==> config.mk <==
export PLATFORM = asap7
export DESIGN_NAME = stage_platforms
export DESIGN_NICKNAME = d
export VERILOG_FILES = /design/src/rtl/stage_platforms.sv
export SDC_FILE = /design/constraint.sdc
export NUM_CORES = 1
export LEC_CHECK = 0
export ABC_AREA = 1
export BUFFER_PORTS_ARGS = -buffer_cell BUFx3_ASAP7_75t_R
export CAP_MARGIN = 25
export CORE_ASPECT_RATIO = 1.2
export CORE_MARGIN = 1.2
export CORE_UTILIZATION = 40
export CORNER = BC
export CTS_CLUSTER_SIZE = 24
export DETAILED_ROUTE_END_ITERATION = 10
export PLACE_DENSITY = 0.61
export SYNTH_ARGS = -nofsm -noshare
export SYNTH_HDL_FRONTEND = slang
export SYNTH_SLANG_ARGS = --single-unit
==> constraint.sdc <==
# times in ps, capacitances in fF
create_clock -name clk -period 570 [get_ports clk]
set_input_delay 57 -clock clk [delete_from_list [all_inputs] [get_ports clk]]
set_output_delay 57 -clock clk [all_outputs]
set_load 3 [all_outputs]
==> src/rtl/stage_platforms.sv <==
// rtl/stage_platforms.sv - per-stage platform table with ROM reload, bar motion and registered hit query
module stage_platforms #(
  parameter int N_BARS     = 4,
  parameter int COORD_W    = 10,
  parameter int STAGE_W    = 2,
  parameter int STEP       = 2,
  parameter int MOVE_RANGE = 40
) (
  input  logic                          clk,
  input  logic                          rst,
  input  logic [STAGE_W-1:0]            stage_number,
  input  logic                          frame_tick,
  input  logic [COORD_W-1:0]            pix_x,
  input  logic [COORD_W-1:0]            pix_y,
  output logic                          ready,
  output logic                          bar_hit,
  output logic [((N_BARS > 1) ? $clog2(N_BARS) : 1)-1:0] bar_idx,
  output logic [N_BARS*4*COORD_W-1:0]   bars_flat
);

  localparam int IW = (N_BARS > 1) ? $clog2(N_BARS) : 1;

  typedef struct packed {
    logic [COORD_W-1:0] hm;
    logic [COORD_W-1:0] he;
    logic [COORD_W-1:0] vm;
    logic [COORD_W-1:0] ve;
    logic               mv;
  } rom_t;

  typedef enum logic {LOAD, READY} state_t;

  function automatic rom_t mk(input int hm, input int he, input int vm, input int ve, input logic mv);
    rom_t r;
    r.hm = COORD_W'(hm);
    r.he = COORD_W'(he);
    r.vm = COORD_W'(vm);
    r.ve = COORD_W'(ve);
    r.mv = mv;
    return r;
  endfunction

  // Stage ROM; stages 2 and above share one layout, slots past 3 are empty.
  function automatic rom_t rom_lookup(input logic [STAGE_W-1:0] stg, input int idx);
    rom_t r;
    r = mk(0, 0, 0, 0, 1'b0);
    if (stg == '0) begin
      case (idx)
        0: r = mk(100, 250, 350, 375, 1'b0);
        1: r = mk(350, 500, 350, 375, 1'b0);
        2: r = mk( 10,  40, 170, 195, 1'b0);
        3: r = mk(250, 300,  70,  95, 1'b1);
        default: r = mk(0, 0, 0, 0, 1'b0);
      endcase
    end else if (stg == STAGE_W'(1)) begin
      case (idx)
        0: r = mk(  0, 130, 360, 480, 1'b0);
        1: r = mk(160, 290, 240, 360, 1'b1);
        2: r = mk(320, 450, 120, 240, 1'b0);
        3: r = mk(480, 610,   0, 120, 1'b0);
        default: r = mk(0, 0, 0, 0, 1'b0);
      endcase
    end else begin
      case (idx)
        0: r = mk(  0, 150, 190, 450, 1'b0);
        1: r = mk(150, 250, 260, 450, 1'b0);
        2: r = mk(250, 470, 350, 450, 1'b0);
        3: r = mk(460, 520, 300, 450, 1'b0);
        default: r = mk(0, 0, 0, 0, 1'b0);
      endcase
    end
    return r;
  endfunction

  state_t               state;
  logic [STAGE_W-1:0]   stage_latched;
  logic [IW-1:0]        load_idx;
  logic [COORD_W-1:0]   base_hm [N_BARS];
  logic [COORD_W-1:0]   base_he [N_BARS];
  logic [COORD_W-1:0]   v_m     [N_BARS];
  logic [COORD_W-1:0]   v_e     [N_BARS];
  logic [COORD_W-1:0]   offset  [N_BARS];
  logic                 moving  [N_BARS];
  logic                 dir_left[N_BARS];

  logic [COORD_W-1:0]   h_m     [N_BARS];
  logic [COORD_W-1:0]   h_e     [N_BARS];
  logic [COORD_W:0]     step_up [N_BARS];
  logic [COORD_W-1:0]   nxt_off [N_BARS];
  logic                 nxt_dir [N_BARS];
  rom_t                 load_entry;
  logic                 hit_any;
  logic [IW-1:0]        hit_idx;

  assign load_entry = rom_lookup(stage_latched, int'(load_idx));

  // Live rectangles and flat export: ROM position shifted by the motion offset.
  for (genvar g = 0; g < N_BARS; g++) begin : g_bar
    assign h_m[g] = base_hm[g] + offset[g];
    assign h_e[g] = base_he[g] + offset[g];
    assign bars_flat[g*4*COORD_W +: 4*COORD_W] = {v_e[g], v_m[g], h_e[g], h_m[g]};
  end

  // Next offset/direction for each bar on a frame tick, bouncing between 0 and MOVE_RANGE.
  always_comb begin
    for (int i = 0; i < N_BARS; i++) begin
      step_up[i] = {1'b0, offset[i]} + (COORD_W+1)'(STEP);
      nxt_off[i] = offset[i];
      nxt_dir[i] = dir_left[i];
      if (!dir_left[i]) begin
        if (step_up[i] >= (COORD_W+1)'(MOVE_RANGE)) begin
          nxt_off[i] = COORD_W'(MOVE_RANGE);
          nxt_dir[i] = 1'b1;
        end else begin
          nxt_off[i] = step_up[i][COORD_W-1:0];
        end
      end else begin
        if (offset[i] <= COORD_W'(STEP)) begin
          nxt_off[i] = '0;
          nxt_dir[i] = 1'b0;
        end else begin
          nxt_off[i] = offset[i] - COORD_W'(STEP);
        end
      end
    end
  end

  // Lowest-index bar containing the query pixel; iterate downward so the lowest wins.
  always_comb begin
    hit_any = 1'b0;
    hit_idx = '0;
    for (int i = N_BARS - 1; i >= 0; i--) begin
      if (pix_x >= h_m[i] && pix_x < h_e[i] && pix_y >= v_m[i] && pix_y < v_e[i]) begin
        hit_any = 1'b1;
        hit_idx = IW'(i);
      end
    end
  end

  // Load/ready FSM: stage changes restart the ROM load, motion only while the table is ready.
  always_ff @(posedge clk or posedge rst) begin
    if (rst) begin
      state         <= LOAD;
      ready         <= 1'b0;
      stage_latched <= '0;
      load_idx      <= '0;
      for (int i = 0; i < N_BARS; i++) begin
        base_hm[i]  <= '0;
        base_he[i]  <= '0;
        v_m[i]      <= '0;
        v_e[i]      <= '0;
        offset[i]   <= '0;
        moving[i]   <= 1'b0;
        dir_left[i] <= 1'b0;
      end
    end else begin
      case (state)
        LOAD: begin
          if (stage_number != stage_latched) begin
            stage_latched <= stage_number;
            load_idx      <= '0;
          end else begin
            for (int i = 0; i < N_BARS; i++) begin
              if (load_idx == IW'(i)) begin
                base_hm[i]  <= load_entry.hm;
                base_he[i]  <= load_entry.he;
                v_m[i]      <= load_entry.vm;
                v_e[i]      <= load_entry.ve;
                moving[i]   <= load_entry.mv;
                offset[i]   <= '0;
                dir_left[i] <= 1'b0;
              end
            end
            if (load_idx == IW'(N_BARS - 1)) begin
              state <= READY;
              ready <= 1'b1;
            end else begin
              load_idx <= load_idx + 1'b1;
            end
          end
        end
        READY: begin
          if (stage_number != stage_latched) begin
            stage_latched <= stage_number;
            load_idx      <= '0;
            state         <= LOAD;
            ready         <= 1'b0;
          end else if (frame_tick) begin
            for (int i = 0; i < N_BARS; i++) begin
              if (moving[i]) begin
                offset[i]   <= nxt_off[i];
                dir_left[i] <= nxt_dir[i];
              end
            end
          end
        end
        default: state <= LOAD;
      endcase
    end
  end

  // Registered hit query, suppressed until the table is fully loaded.
  always_ff @(posedge clk or posedge rst) begin
    if (rst) begin
      bar_hit <= 1'b0;
      bar_idx <= '0;
    end else begin
      bar_hit <= ready && hit_any;
      bar_idx <= (ready && hit_any) ? hit_idx : '0;
    end
  end

endmodule
Yosys cells after proc, flatten, opt, wreduce, memory -nomap -nowiden

Cells that the tools add are included.

Output and inout bits: 164
Input port bits: 25
Logic and storage cells: 195
Register bits after elaboration: 217

Reductions and logical operators: 25
Eq/ne operators: 18
Bitwise operators: 2
Add/subtract/negate cells: 17
Magnitude comparators: 24
Multiplexer cells: 75

Operators with widths:

| operator              | count |
|---|---|
| $pmux 40 s3           | 3 |
| $mux 10               | 20 |
| $mux 40               | 3 |
| $mux 41               | 2 |
| $add 10x10->10        | 8 |
| $ge 10x10->1          | 8 |
| $lt 10x10->1          | 8 |
| $pmux 40 s2           | 1 |
| $add 10x2->11 const B | 4 |
| $ge 11x6->1 const B   | 4 |
| $le 10x2->1 const B   | 4 |
| $sub 10x2->10 const B | 4 |
| $mux 1                | 30 |
| $reduce_and 5->1      | 4 |
| $mux 2                | 9 |
| $reduce_and 3->1      | 5 |
| $ne 2x2->1 const B    | 7 |
| $logic_and 1x1->1     | 13 |
| $mux 4                | 3 |
| $ne 2x1->1 const B    | 5 |
| $pmux 4 s2            | 1 |
| $eq 2x1->1 const B    | 2 |
| $eq 2x2->1 const B    | 2 |
| $logic_not 2->1       | 2 |
| other kinds (7)       | 9 |

Depth between registers and ports, before layout

Gate-level depths: netlist of run 1.

Word-level depth: 11
Mapped depth: 19

Least setup slack after synthesis of run 1

Ideal clock, no wire load.

Path kind: register to register
Start: reg offset[22] (netlist bit)
End: reg bar_idx[1] (netlist bit)
Cell stages (with the launch flop): 18
Path buffers: 1
Required time: 555.1 ps
Setup slack: 197.1 ps
Data arrival time: 358.1 ps
Cells stage by stage: DFFASRHQNx1 > BUFx2 > INVx1 > FAx1 > FAx1 > INVx1 > MAJx2 > AOI21x1 > NOR2x1 > NOR2x1 > NOR2x1 > NOR2x1 > NOR2x1 > NOR2x1 > NOR2x1 > NAND2x2 > OAI21x1 > NOR2x2

Cells in the longest elaborated chain, start to end: 9
Elaborated cells on any way between the ends: 13

Ends and longest elaborated chain:

| what                             | RTL line | source |
|---|---|---|
| start: declaration               | 82       | `logic [COORD_W-1:0] offset [N_BARS];` |
| start signal: indexed assignment | 191      | `offset[i] <= nxt_off[i];` |
| $add 10x10->10 *                 | 99       | `assign h_m[g] = base_hm[g] + offset[g];` |
| via bars_flat[43]                | 18       | `output logic [N_BARS*4*COORD_W-1:0] bars_flat` |
| $ge 10x10->1 *                   | 133      | `if (pix_x >= h_m[i] && pix_x < h_e[i] && pix_y >= v_m[i] && pix_y < v_e[i]) begin` |
| $logic_and 1x1->1 * (3 in a row) | 133      |  |
| $mux 1 (2 in a row)              | 133      |  |
| $logic_and 1x1->1                | 209      | `bar_idx <= (ready && hit_any) ? hit_idx : '0;` |
| $mux 2 *                         | 209      |  |
| end signal: assignment           | 209      |  |
| end: declaration                 | 17       | `output logic [((N_BARS > 1) ? $clog2(N_BARS) : 1)-1:0] bar_idx,` |

Mark *: on every way through the listed nets, which the timed path passes. The rest lies on a longest branch.
A chain may end at the register's enable or synchronous reset.

Final worst setup path of run 1

Start: reg offset[3] (netlist bit)
End: out bars_flat[129]

Cells in the longest elaborated chain, start to end: 1

Ends and longest elaborated chain:

| what             | RTL line |
|---|---|
| $add 10x10->10   | 99 |
| end: declaration | 18 |

No other way between the ends.

==> results of run 1 <==
[worst max-delay path: cells and delay by family, from the launching register on]
kind	cells	cell delay (ps)
AND/OR/NAND/NOR	4	74
flip-flops	1	71
buffers and inverters	4	65
AO/OA/AOI/OAI	2	38
adder cells (fa/ha/maj)	1	36
[registers in the layout, indices dropped and copies added, names as in the netlist]
register,cells
offset,36
stage_latched,2
dir_left,4
base_hm,32
bars_flat,68
moving,4
bar_idx,2
bar_hit,1
load_idx,2
base_he,36
state,1
ready,1
[cell usage in the layout (no fill, tap or decap), types with 3 or more instances in the layout]
cell and instances:
INVx1 333, NOR2x1 235, DFFASRHQNx1 189, TIEHIx1 189, NAND2x1 187, BUFx3 173, AOI21x1 151, AO21x1 132
OAI21x1 122, XOR2x2 82, AND2x2 72, AND3x1 43, OA21x2 34, XNOR2x2 29, NAND3x1 27, AO22x1 26
MAJx2 20, TIELOx1 20, AOI22x1 19, AO32x1 17, BUFx16f 17, FAx1 13, NOR3x1 12, NAND2x2 9
OAI22x1 8, OR2x2 7, INVx2 7, AND4x1 6, NOR2x2 5, AOI211x1 5, INVx3 5, OA211x2 4
AO221x1 4, INVx5 4, CKINVDCx6p67 3, BUFx2 3
[through the flow]
stage / instance area [um2] / setup slack [ps] / total power [mW] / util / instances
after floorplan: 243 / 156 / 1.86 / - / 2117
after global placement: 256 / 187 / 2.16 / 0.444 / 2388
after detailed placement: 256 / 179 / 2.17 / 0.445 / 2389
after CTS: 265 / 156 / 2.72 / 0.460 / 2423
after global routing: 265 / 141 / 2.81 / 0.460 / 2424
final: 265 / 159 / 2.71 / 0.460 / 2424
[metal layers]
| metal | track usage | vias up |
|---|---|---|
| M1 | - | 6430 |
| M2 | 0.226 | 9544 |
| M3 | 0.204 | 852 |
| M4 | 0.0317 | 93 |
| M5 | 0.0172 | 0 |
| M6 | 0 | 0 |
| M7 | 0 | - |
[worst max path at each step]
stage,startpoint,end,slack (ps),depth (start not counted)
2_1_floorplan,rst,bar_hit$_DFF_PP0_,156,1
3_3_place_gp,offset[21]$_DFFE_PP0P_,bar_idx[1]$_DFF_PP0_,187,16
3_5_place_dp,offset[21]$_DFFE_PP0P_,bar_idx[1]$_DFF_PP0_,179,16
4_1_cts,offset[3]$_DFFE_PP0P_,bars_flat[129],156,11
5_1_grt,offset[3]$_DFFE_PP0P_,bars_flat[129],141,11
6_report,offset[3]$_DFFE_PP0P_,bars_flat[129],159,11
[power by group through the flow]
| stage | clock network [mW] | logic [mW] | registers [mW] |
|---|---|---|---|
| after detailed placement | 0 | 1.47 | 0.702 |
| after global routing | 0.570 | 1.54 | 0.701 |
| after floorplan | 0 | 1.19 | 0.670 |
| after CTS | 0.552 | 1.48 | 0.693 |
| after global placement | 0 | 1.46 | 0.700 |
| final | 0.548 | 1.46 | 0.694 |
[logic make-up (layout without fill, tap and decap cells)]
| kind of cell | count (synthesis) | count (layout) |
|---|---|---|
| XOR/XNOR | 112 | 112 |
| AO/OA/AOI/OAI | 522 | 522 |
| flip-flops | 189 | 189 |
| buffers and inverters | 441 | 554 |
| adder cells (fa/ha/maj) | 33 | 33 |
| AND/OR/NAND/NOR | 611 | 611 |
| other | 2 | 209 |
[area by class of cell]
type,instances,area (um2),share of cell area
inverters,344,15.3,0.0577
multi-input cells,1278,139,0.524
well taps,194,5.66,0.0214
clock inverters,13,2.65,0.0100
clock buffers,19,5.72,0.0216
flip-flops and latches,189,71.6,0.271
repair buffers,178,15.8,0.0598
tie cells,209,9.14,0.0345
==> flow_metrics.env, run 1 <==
export IMPL_outcome="complete, no violations"
export IMPL_ys_ff_latch=189
export IMPL_synth_area_um2=234
export IMPL_top_layer="M5"
export IMPL_cts_hold_buf=2
export IMPL_rsz0062_at_grt="no"
export IMPL_drt_vias_per_instance=6.98
export IMPL_cp_arrival_ps=354
export IMPL_synthAdderAreaFrac=0.0226
export IMPL_clk_path_buf_depth=2
export IMPL_pwr_share_seq=0.256
export IMPL_hp_start="stage_number[0]"
export IMPL_fillers=3110
export IMPL_drive_above_1_share=0.217
export IMPL_crit_required_ps=513
export IMPL_synth_most_common_cell="INVx1"
export IMPL_ys_seq_area_frac=0.306
export IMPL_critPathSlowestCell="DFFASRHQNx1"
export IMPL_fin_nets=2255
export IMPL_cp_start_kind="flop"
export IMPL_drc=0
export IMPL_yosysWarnings=1
export IMPL_gp_congestion=0.561
export IMPL_power_internal_mw=1.49
export IMPL_grt_usage=0.0985
export IMPL_core_um2=576
export IMPL_r2r_end="bar_idx[1]$_DFF_PP0_"
export IMPL_yosys_area_share_simple=0.245
export IMPL_netlist_instances=1910
export IMPL_fin_crit_sh=0.721
export IMPL_synth_top_area_frac=0.306
export IMPL_p_leak_nw=153
export IMPL_tightest_slew_ps=127
export IMPL_synthXorXnorAreaFrac=0.0769
export IMPL_vias=16900
export IMPL_slew_headroom=0.602
export IMPL_clkTransAtPathRegs_ps=12
export IMPL_hold_slack_ps=5.23
export IMPL_clock_sinks=189
export IMPL_post_cts_setup_buffer_count=0
export IMPL_syn_avg_cell_area_um2=0.122
export IMPL_m2_length_um=2150
export IMPL_skew_ps=8.16
export IMPL_route_m3_wl_um=2860
export IMPL_die_area_um2=707
export IMPL_async_flop_share=1.00
export IMPL_io_buffers=167
export IMPL_grt_max_degree=65
export IMPL_whs_endpoint="stage_latched[0]$_DFFE_PP0P_"
export IMPL_crit_fanout=8
export IMPL_r2r_start="offset[21]$_DFFE_PP0P_"
export IMPL_irDropWorstVdd_mv=4.76
export IMPL_swShare=0.449
export IMPL_cts_inserted_buffers=17
export IMPL_synth_ff_type="DFFASRHQNx1"
export IMPL_cts_resized=0
export IMPL_htreeDepth=4
export IMPL_hold_class="input port to flop"
export IMPL_synthTopCellsByArea="DFFASRHQNx1 (31%), NOR2x1 (8.8%), AOI21x1 (7.5%), NAND2x1 (7.0%), INVx1 (6.2%)"
export IMPL_die_width_um=24.5
export IMPL_max_freq_mhz=2430
export IMPL_combPwrFrac=0.541
export IMPL_p_per_area_nw_per_um2=10200
export IMPL_io_pin_count=189
export IMPL_r2r_cells=16
export IMPL_gr_total_overflow=0
export IMPL_dpl_hpwl_um=4590
export IMPL_syn2layout_area_growth_pct=13.2
export IMPL_root_buffer="BUFx8"
export IMPL_drtPass1Iterations=4
export IMPL_slew_viol_final=0
export IMPL_synth_comb_area_leader="compound AO/OA/AOI/OAI gates"
export IMPL_die_h_um=28.9
export IMPL_drt_iter0_drc=326
export IMPL_synth_top_cells_by_count="INVx1 (334), NOR2x1 (235), DFFASRHQNx1 (189)"
export IMPL_hold_viol=0
export IMPL_n_antenna_cell=0
export IMPL_tns_ps=0
export IMPL_crit_path_max_incr_delay_ps=71
export IMPL_worstSetupPathType="flop to output pin"
export IMPL_start_util=0.406
export IMPL_maxCapViolCount=0
export IMPL_ant_nets=0
export IMPL_p_sw_mw=1.22
export IMPL_ys_types=42
export IMPL_tritoncts="done"
export IMPL_pwr_share_clk=0.203
export IMPL_insertion_delay_ps=67
export IMPL_worstHoldPathCells=2
export IMPL_row_count=97
export IMPL_period_needed_ps=411
export IMPL_worst_setup_path_end_kind="output pin"
export IMPL_synth_compound_area_frac=0.249
export IMPL_wl_per_cell_um=2.34
export IMPL_synth_top_area_cell="DFFASRHQNx1"
export IMPL_grt_pass1_vias=15700
export IMPL_grt_pass1_wl_um=8660
export IMPL_crit_path_cell_trace="INVx2, NAND2x1, OAI21x1, FAx1, INVx1, NAND3x1, INVx1, OAI21x1, AND2x2, NOR2x1, BUFx3"
export IMPL_setup_viol=0
export IMPL_wl_um=5670
export IMPL_wl_m4_um=568
export IMPL_reg2reg_slack_ps=178
(Power assumes the default switching activity.)
==> run 2: changes to the inputs <==
--- a/config.mk
+++ b/config.mk
@@ -5,7 +5,7 @@
 export SDC_FILE = /design/constraint.sdc
 export NUM_CORES = 1
 export LEC_CHECK = 0
-export ABC_AREA = 1
+export ABC_AREA = 0
 export BUFFER_PORTS_ARGS = -buffer_cell BUFx3_ASAP7_75t_R
 export CAP_MARGIN = 25
 export CORE_ASPECT_RATIO = 1.2
==> constraint.sdc (replaced) <==
# times in ps, capacitances in fF
create_clock -name clk -period 416 [get_ports clk]
set_input_delay 41.6 -clock clk [delete_from_list [all_inputs] [get_ports clk]]
set_output_delay 41.6 -clock clk [all_outputs]
set_load 3 [all_outputs]
==> run 2 against run 1 <==
Net effect:
- synthesized cell count decreased by 21%
- register-to-register slack got worse by 140 ps
- routed wire length decreased by 6.7%
- design area decreased by 10%
- core utilization increased by 0.86 points
- synthesized area decreased by 12%
- final cell count decreased by 17%
- worst setup slack got worse by 120 ps
- critical path depth increased by 4
- sequential share of layout area increased by 3.0 points
- die area decreased by 11%
- critical path type is now flop to flop
- largest cell class unchanged
- largest power group unchanged
==> flow_metrics.env, run 2 <==
export IMPL_wl_per_cell_um=2.64
export IMPL_outcome="complete, no violations"
export IMPL_drc=0
export IMPL_drtPass1Iterations=4
export IMPL_rsz0062_at_grt="no"
export IMPL_irDropWorstVdd_mv=10.6
export IMPL_hold_class="input port to flop"
export IMPL_crit_fanout=4
export IMPL_syn_avg_cell_area_um2=0.137
export IMPL_grt_pass1_wl_um=7880
export IMPL_crit_required_ps=462
export IMPL_yosysWarnings=1
export IMPL_clk_path_buf_depth=2
export IMPL_cts_resized=0
export IMPL_synth_area_um2=206
export IMPL_multi_input_area_um2=117
export IMPL_netlist_instances=1504
export IMPL_grt_usage=0.0999
export IMPL_m2_length_um=1900
export IMPL_n_antenna_cell=0
export IMPL_die_width_um=23.1
export IMPL_slew_headroom=0.601
export IMPL_hold_viol=0
export IMPL_fillers=2674
export IMPL_cts_inserted_buffers=17
export IMPL_core_um2=508
export IMPL_maxCapViolCount=0
export IMPL_async_flop_share=1.00
export IMPL_total_power_mw=4.55
export IMPL_root_buffer="BUFx8"
export IMPL_post_route_util=0.468
export IMPL_start_util=0.406
export IMPL_period_needed_ps=382
export IMPL_synth_ff_type="DFFASRHQNx1"
export IMPL_post_cts_setup_buffer_count=0
export IMPL_synthTopCellsByArea="DFFASRHQNx1 (35%), XNOR2x2 (6.1%), BUFx2 (4.1%), OAI21x1 (4.1%), INVx1 (3.9%)"
export IMPL_wl_um=5290
export IMPL_insertion_delay_ps=63
export IMPL_fin_crit_sh=0.917
export IMPL_final_common_cell="BUFx3"
export IMPL_skew_ps=6.10
export IMPL_htreeDepth=4
export IMPL_gp_congestion=0.575
export IMPL_clock_sinks=189
export IMPL_vias=15500
export IMPL_die_h_um=27.3
export IMPL_ant_nets=0
export IMPL_route_m3_wl_um=2750
export IMPL_slew_viol_final=0
export IMPL_drt_iter0_drc=455
export IMPL_synth_top_area_cell="DFFASRHQNx1"
export IMPL_worstSetupPathType="flop to flop"
export IMPL_synth_most_common_cell="DFFASRHQNx1"
export IMPL_regArea_um2=71.6
export IMPL_grt_max_degree=56
export IMPL_die_area_um2=631
export IMPL_clkTransAtPathRegs_ps=13
export IMPL_tritoncts="done"
export IMPL_tightest_slew_ps=128
export IMPL_placedCellCount=1966
export IMPL_worst_setup_path_end_kind="flop"
export IMPL_p_per_area_nw_per_um2=19100
export IMPL_io_buffers=167
export IMPL_cp_start_kind="flop"
export IMPL_final_cells=2004
export IMPL_max_freq_mhz=2620
export IMPL_dpl_hpwl_um=4120
export IMPL_drt_vias_per_instance=7.73
export IMPL_largest_reg_flops=68
export IMPL_row_count=91
export IMPL_cts_hold_buf=6
export IMPL_synth_top_cells_by_count="DFFASRHQNx1 (189), INVx1 (186), BUFx2 (116)"
export IMPL_fin_nets=1847
export IMPL_syn2layout_area_growth_pct=15.3
export IMPL_io_pin_count=189
export IMPL_layout_common_cells="BUFx3 (194), DFFASRHQNx1 (189), TIEHIx1 (189), INVx1 (185), AO21x1 (91)"
export IMPL_wl_m4_um=510
export IMPL_tns_ps=0
export IMPL_gr_total_overflow=0
export IMPL_ys_seq_area_frac=0.347
export IMPL_setup_viol=0
export IMPL_drive_above_1_share=0.373
export IMPL_ys_types=47
export IMPL_cp_arrival_ps=428
export IMPL_p_leak_nw=141
export IMPL_top_layer="M5"
export IMPL_synth_top_area_frac=0.347
export IMPL_grt_pass1_vias=13800
export IMPL_ys_ff_latch=189
[run 2: changes by cell type in the layout (fill, tap and decap cells not counted), sizes merged, moves of 50 or more]
cell	before	now
INV	351	194
AOI21	151	49
OAI21	122	72
NOR2	240	52
XOR2	83	33
NAND2	196	61
XNOR2	29	80
[run 2: cells by family after synthesis]
family,Yosys count,synth area share
AOI/OAI and AO/OA,473,0.280
adders and majority gates,63,0.0446
buffers and inverters,313,0.0855
xor gates and xnor gates,113,0.0879
other,2,0.000424
and+or+nand+nor,351,0.154
DFF,189,0.347
[run 2: worst paths after layout]
kind | slack, ps | endpoint | from | cells after the start
worst max-delay path | 34 | bar_hit$_DFF_PP0_ | offset[32]$_DFFE_PP0P_ | 15
worst min-delay path | 7 | stage_latched[0]$_DFFE_PP0P_ | stage_number[0] | 3
worst max register to register | 34 | bar_hit$_DFF_PP0_ | offset[32]$_DFFE_PP0P_ | 15
worst min register to register | 38 | bars_flat[148]$_DFFE_PP0P_ | bars_flat[148]$_DFFE_PP0P_ | 1
max in group asynchronous | 283 | base_he[38]$_DFFE_PP0P_ | rst | 6
min in group asynchronous | 9 | bars_flat[64]$_DFFE_PP0P_ | rst | 4
[run 2: layout make-up]
cell class	instances	share of cell area
clock buffer	19	0.0233
multi-input combinational	1000	0.492
tie	209	0.0384
tap	182	0.0223
inverter	188	0.0348
clock inverter	13	0.0120
timing repair buffer	204	0.0763
sequential	189	0.301
[run 2: critical path: stages (launching register included)]
cell	delay [ps]
DFFASRHQNx1	44
INVx1	23
FAx1	23
MAJx2	27
MAJx2	22
FAx1	22
XNOR2x2	28
XNOR2x2	27
OAI22x1	12
OA22x2	20
AOI22x1	9
OR3x1	24
AO33x2	28
AOI211x1	22
OR4x1	20
AND2x4	14
[run 2: power by group]
group          total [mW]  internal (mW)  switching, mW
combinational        2.70           1.43           1.27
sequential           1.11          0.821          0.294
clock               0.741          0.410          0.331
[run 2: through the flow]
step	worst slack, ps	hold slack (ps)	area, um2
2_1_floorplan	7.29	37.2	216
5_1_grt	24.0	5.35	238
4_1_cts	33.7	4.38	238
3_3_place_gp	43.0	38.1	229
3_5_place_dp	39.1	38.4	229
6_report	34.5	6.77	238
[run 2: per-layer routing]
| metal | track usage | vias to the layer above |
|---|---|---|
| M4 | 0.0243 | 126 |
| M2 | 0.224 | 8847 |
| M6 | 0 | 0 |
| M5 | 0.0210 | 0 |
| M7 | 0 | - |
| M3 | 0.215 | 963 |
| M1 | - | 5557 |
==> run 3: changes to the inputs <==
--- a/config.mk
+++ b/config.mk
@@ -14,6 +14,7 @@
 export CORNER = BC
 export CTS_CLUSTER_SIZE = 24
 export DETAILED_ROUTE_END_ITERATION = 10
+export HOLD_SLACK_MARGIN = 12.0
 export PLACE_DENSITY = 0.61
 export SYNTH_ARGS = -nofsm -noshare
 export SYNTH_HDL_FRONTEND = slang
==> run 3 against run 2 <==
Net effect:
- via count rose by 0.43%
- worst setup slack got worse by 0.30 ps
- clock power barely moved
- sequential cell count did not move
- global-route usage barely moved
- critical endpoint unchanged
- largest cell class unchanged
==> flow_metrics.env, run 3 (same netlist as run 2, synthesis figures left out) <==
export IMPL_slew_viol_final=0
export IMPL_fin_crit_sh=0.918
export IMPL_drtPass1Iterations=4
export IMPL_wl_per_cell_um=2.64
export IMPL_die_h_um=27.3
export IMPL_critPathSlowestCell="DFFASRHQNx1"
export IMPL_die_width_um=23.1
export IMPL_ant_nets=0
export IMPL_p_sw_mw=1.90
export IMPL_p_leak_nw=141
export IMPL_drt_iter0_drc=445
export IMPL_drt_vias_per_instance=7.75
export IMPL_grt_max_degree=56
export IMPL_io_buffers=167
export IMPL_clk_path_buf_depth=2
export IMPL_die_area_um2=631
export IMPL_grt_usage=0.100
export IMPL_cp_buffers_inverters=1
export IMPL_drive_above_1_share=0.374
export IMPL_swShare=0.417
export IMPL_drc=0
export IMPL_maxCapViolCount=0
export IMPL_fin_nets=1851
export IMPL_clkTransAtPathRegs_ps=13
export IMPL_cp_start_kind="flop"
export IMPL_io_pin_count=189
export IMPL_fillers=2681
export IMPL_largest_reg_flops=68
export IMPL_cp_top_family="adder cells"
export IMPL_final_cell_area_um2=238
export IMPL_outcome="complete, no violations"
export IMPL_route_m3_wl_um=2760
export IMPL_syn2layout_area_growth_pct=15.4
export IMPL_htreeDepth=4
export IMPL_core_um2=508
export IMPL_row_count=91
export IMPL_clock_sinks=189
export IMPL_gr_total_overflow=0
export IMPL_tightest_slew_ps=143
export IMPL_layout_common_cells="BUFx3 (194), DFFASRHQNx1 (189), TIEHIx1 (189), INVx1 (185), AO21x1 (91)"
export IMPL_r2r_start="offset[32]$_DFFE_PP0P_"
export IMPL_pwr_share_clk=0.163
export IMPL_post_cts_setup_buffer_count=0
export IMPL_root_buffer="BUFx8"
export IMPL_crit_path_max_incr_delay_ps=44
export IMPL_crit_fanout=4
export IMPL_combPwrFrac=0.593
export IMPL_hp_start="stage_number[0]"
export IMPL_dpl_instance_area_um2=229
export IMPL_final_common_cell="BUFx3"
export IMPL_wl_um=5310
export IMPL_hold_viol=0
export IMPL_tns_ps=0
export IMPL_n_antenna_cell=0
export IMPL_grt_pass1_vias=13900
export IMPL_wl_m4_um=499
export IMPL_tritoncts="done"
export IMPL_insertion_delay_ps=63
export IMPL_slew_headroom=0.554
export IMPL_m2_length_um=1920
export IMPL_post_route_util=0.469
export IMPL_cts_inserted_buffers=17
export IMPL_vias=15600
export IMPL_worst_setup_path_end_kind="flop"
export IMPL_worstSetupPathType="flop to flop"
export IMPL_crit_required_ps=462
export IMPL_period_needed_ps=382
export IMPL_start_util=0.406
export IMPL_hold_class="input port to flop"
export IMPL_rsz0062_at_grt="no"
export IMPL_pwr_share_seq=0.245
export IMPL_gp_congestion=0.575
export IMPL_top_layer="M5"
export IMPL_worstSetupStartpoint="offset[32]$_DFFE_PP0P_"
export IMPL_max_freq_mhz=2620
export IMPL_setup_viol=0
export IMPL_skew_ps=6.47
export IMPL_grt_pass1_wl_um=7890
export IMPL_irDropWorstVdd_mv=10.6
export IMPL_dpl_hpwl_um=4120
export IMPL_p_per_area_nw_per_um2=19100
export IMPL_hold_slack_ps=19.0
export IMPL_crit_path_cell_trace="INVx1, FAx1, MAJx2, MAJx2, FAx1, XNOR2x2, XNOR2x2, OAI22x1, OA22x2, AOI22x1, OR3x1, AO33x2, AOI211x1, OR4x1, AND2x4"
export IMPL_cp_arrival_ps=428
export IMPL_power_internal_mw=2.66
run 3: what timing repair did:
action                    CTS  global route
hold endpoints to repair   30             0
hold buffers               10             0
resized for setup           0             0
run 3: final timing paths:
path	to	slack, ps	cells past startpoint
setup reg to reg	bar_hit$_DFF_PP0_	34	15
hold / removal	stage_latched[0]$_DFFE_PP0P_	19	4
max in group asynchronous	base_he[38]$_DFFE_PP0P_	274	7
min in group asynchronous	bars_flat[68]$_DFFE_PP0P_	23	5
setup / recovery	bar_hit$_DFF_PP0_	34	15
hold reg to reg	bars_flat[148]$_DFFE_PP0P_	38	1
run 3: area by class of cell:
cell class	instances	area, um2	area share
multi-input cells	1000	117	0.491
repair buffers	208	18.5	0.0775
tie cells	209	9.14	0.0384
inverters	188	8.28	0.0347
clock buffers	19	5.55	0.0233
flip-flops and latches	189	71.6	0.301
well taps	182	5.31	0.0223
clock inverters	13	2.86	0.0120
run 3: worst min-delay path, delay by kind of cell:
family	cells	cell delay, ps
buffers and inverters	4	50
run 3: routing by layer:
layer  up-vias  global-route usage
M7           -                   0
M6           0                   0
M5           0              0.0210
M4         126              0.0243
M3         965               0.215
M2        8904               0.224
M1        5565                   -
run 3: metrics by stage:
step / cells / total power, mW / setup WS (ps)
6_report: 2008 / 4.56 / 34.2
5_1_grt: 2008 / 4.71 / 24.0
4_1_cts: 2008 / 4.57 / 33.7
3_5_place_dp: 1966 / 3.83 / 39.1
3_3_place_gp: 1965 / 3.82 / 43.0
2_1_floorplan: 1711 / 3.20 / 7.29
run 3: power groups by stage:
stage	logic (mW)	clock network (mW)	registers [mW]
final	2.70	0.741	1.11
after global routing	2.81	0.767	1.13
after CTS	2.71	0.745	1.11
after detailed placement	2.70	0	1.13
after global placement	2.69	0	1.12
after floorplan	2.19	0	1.02
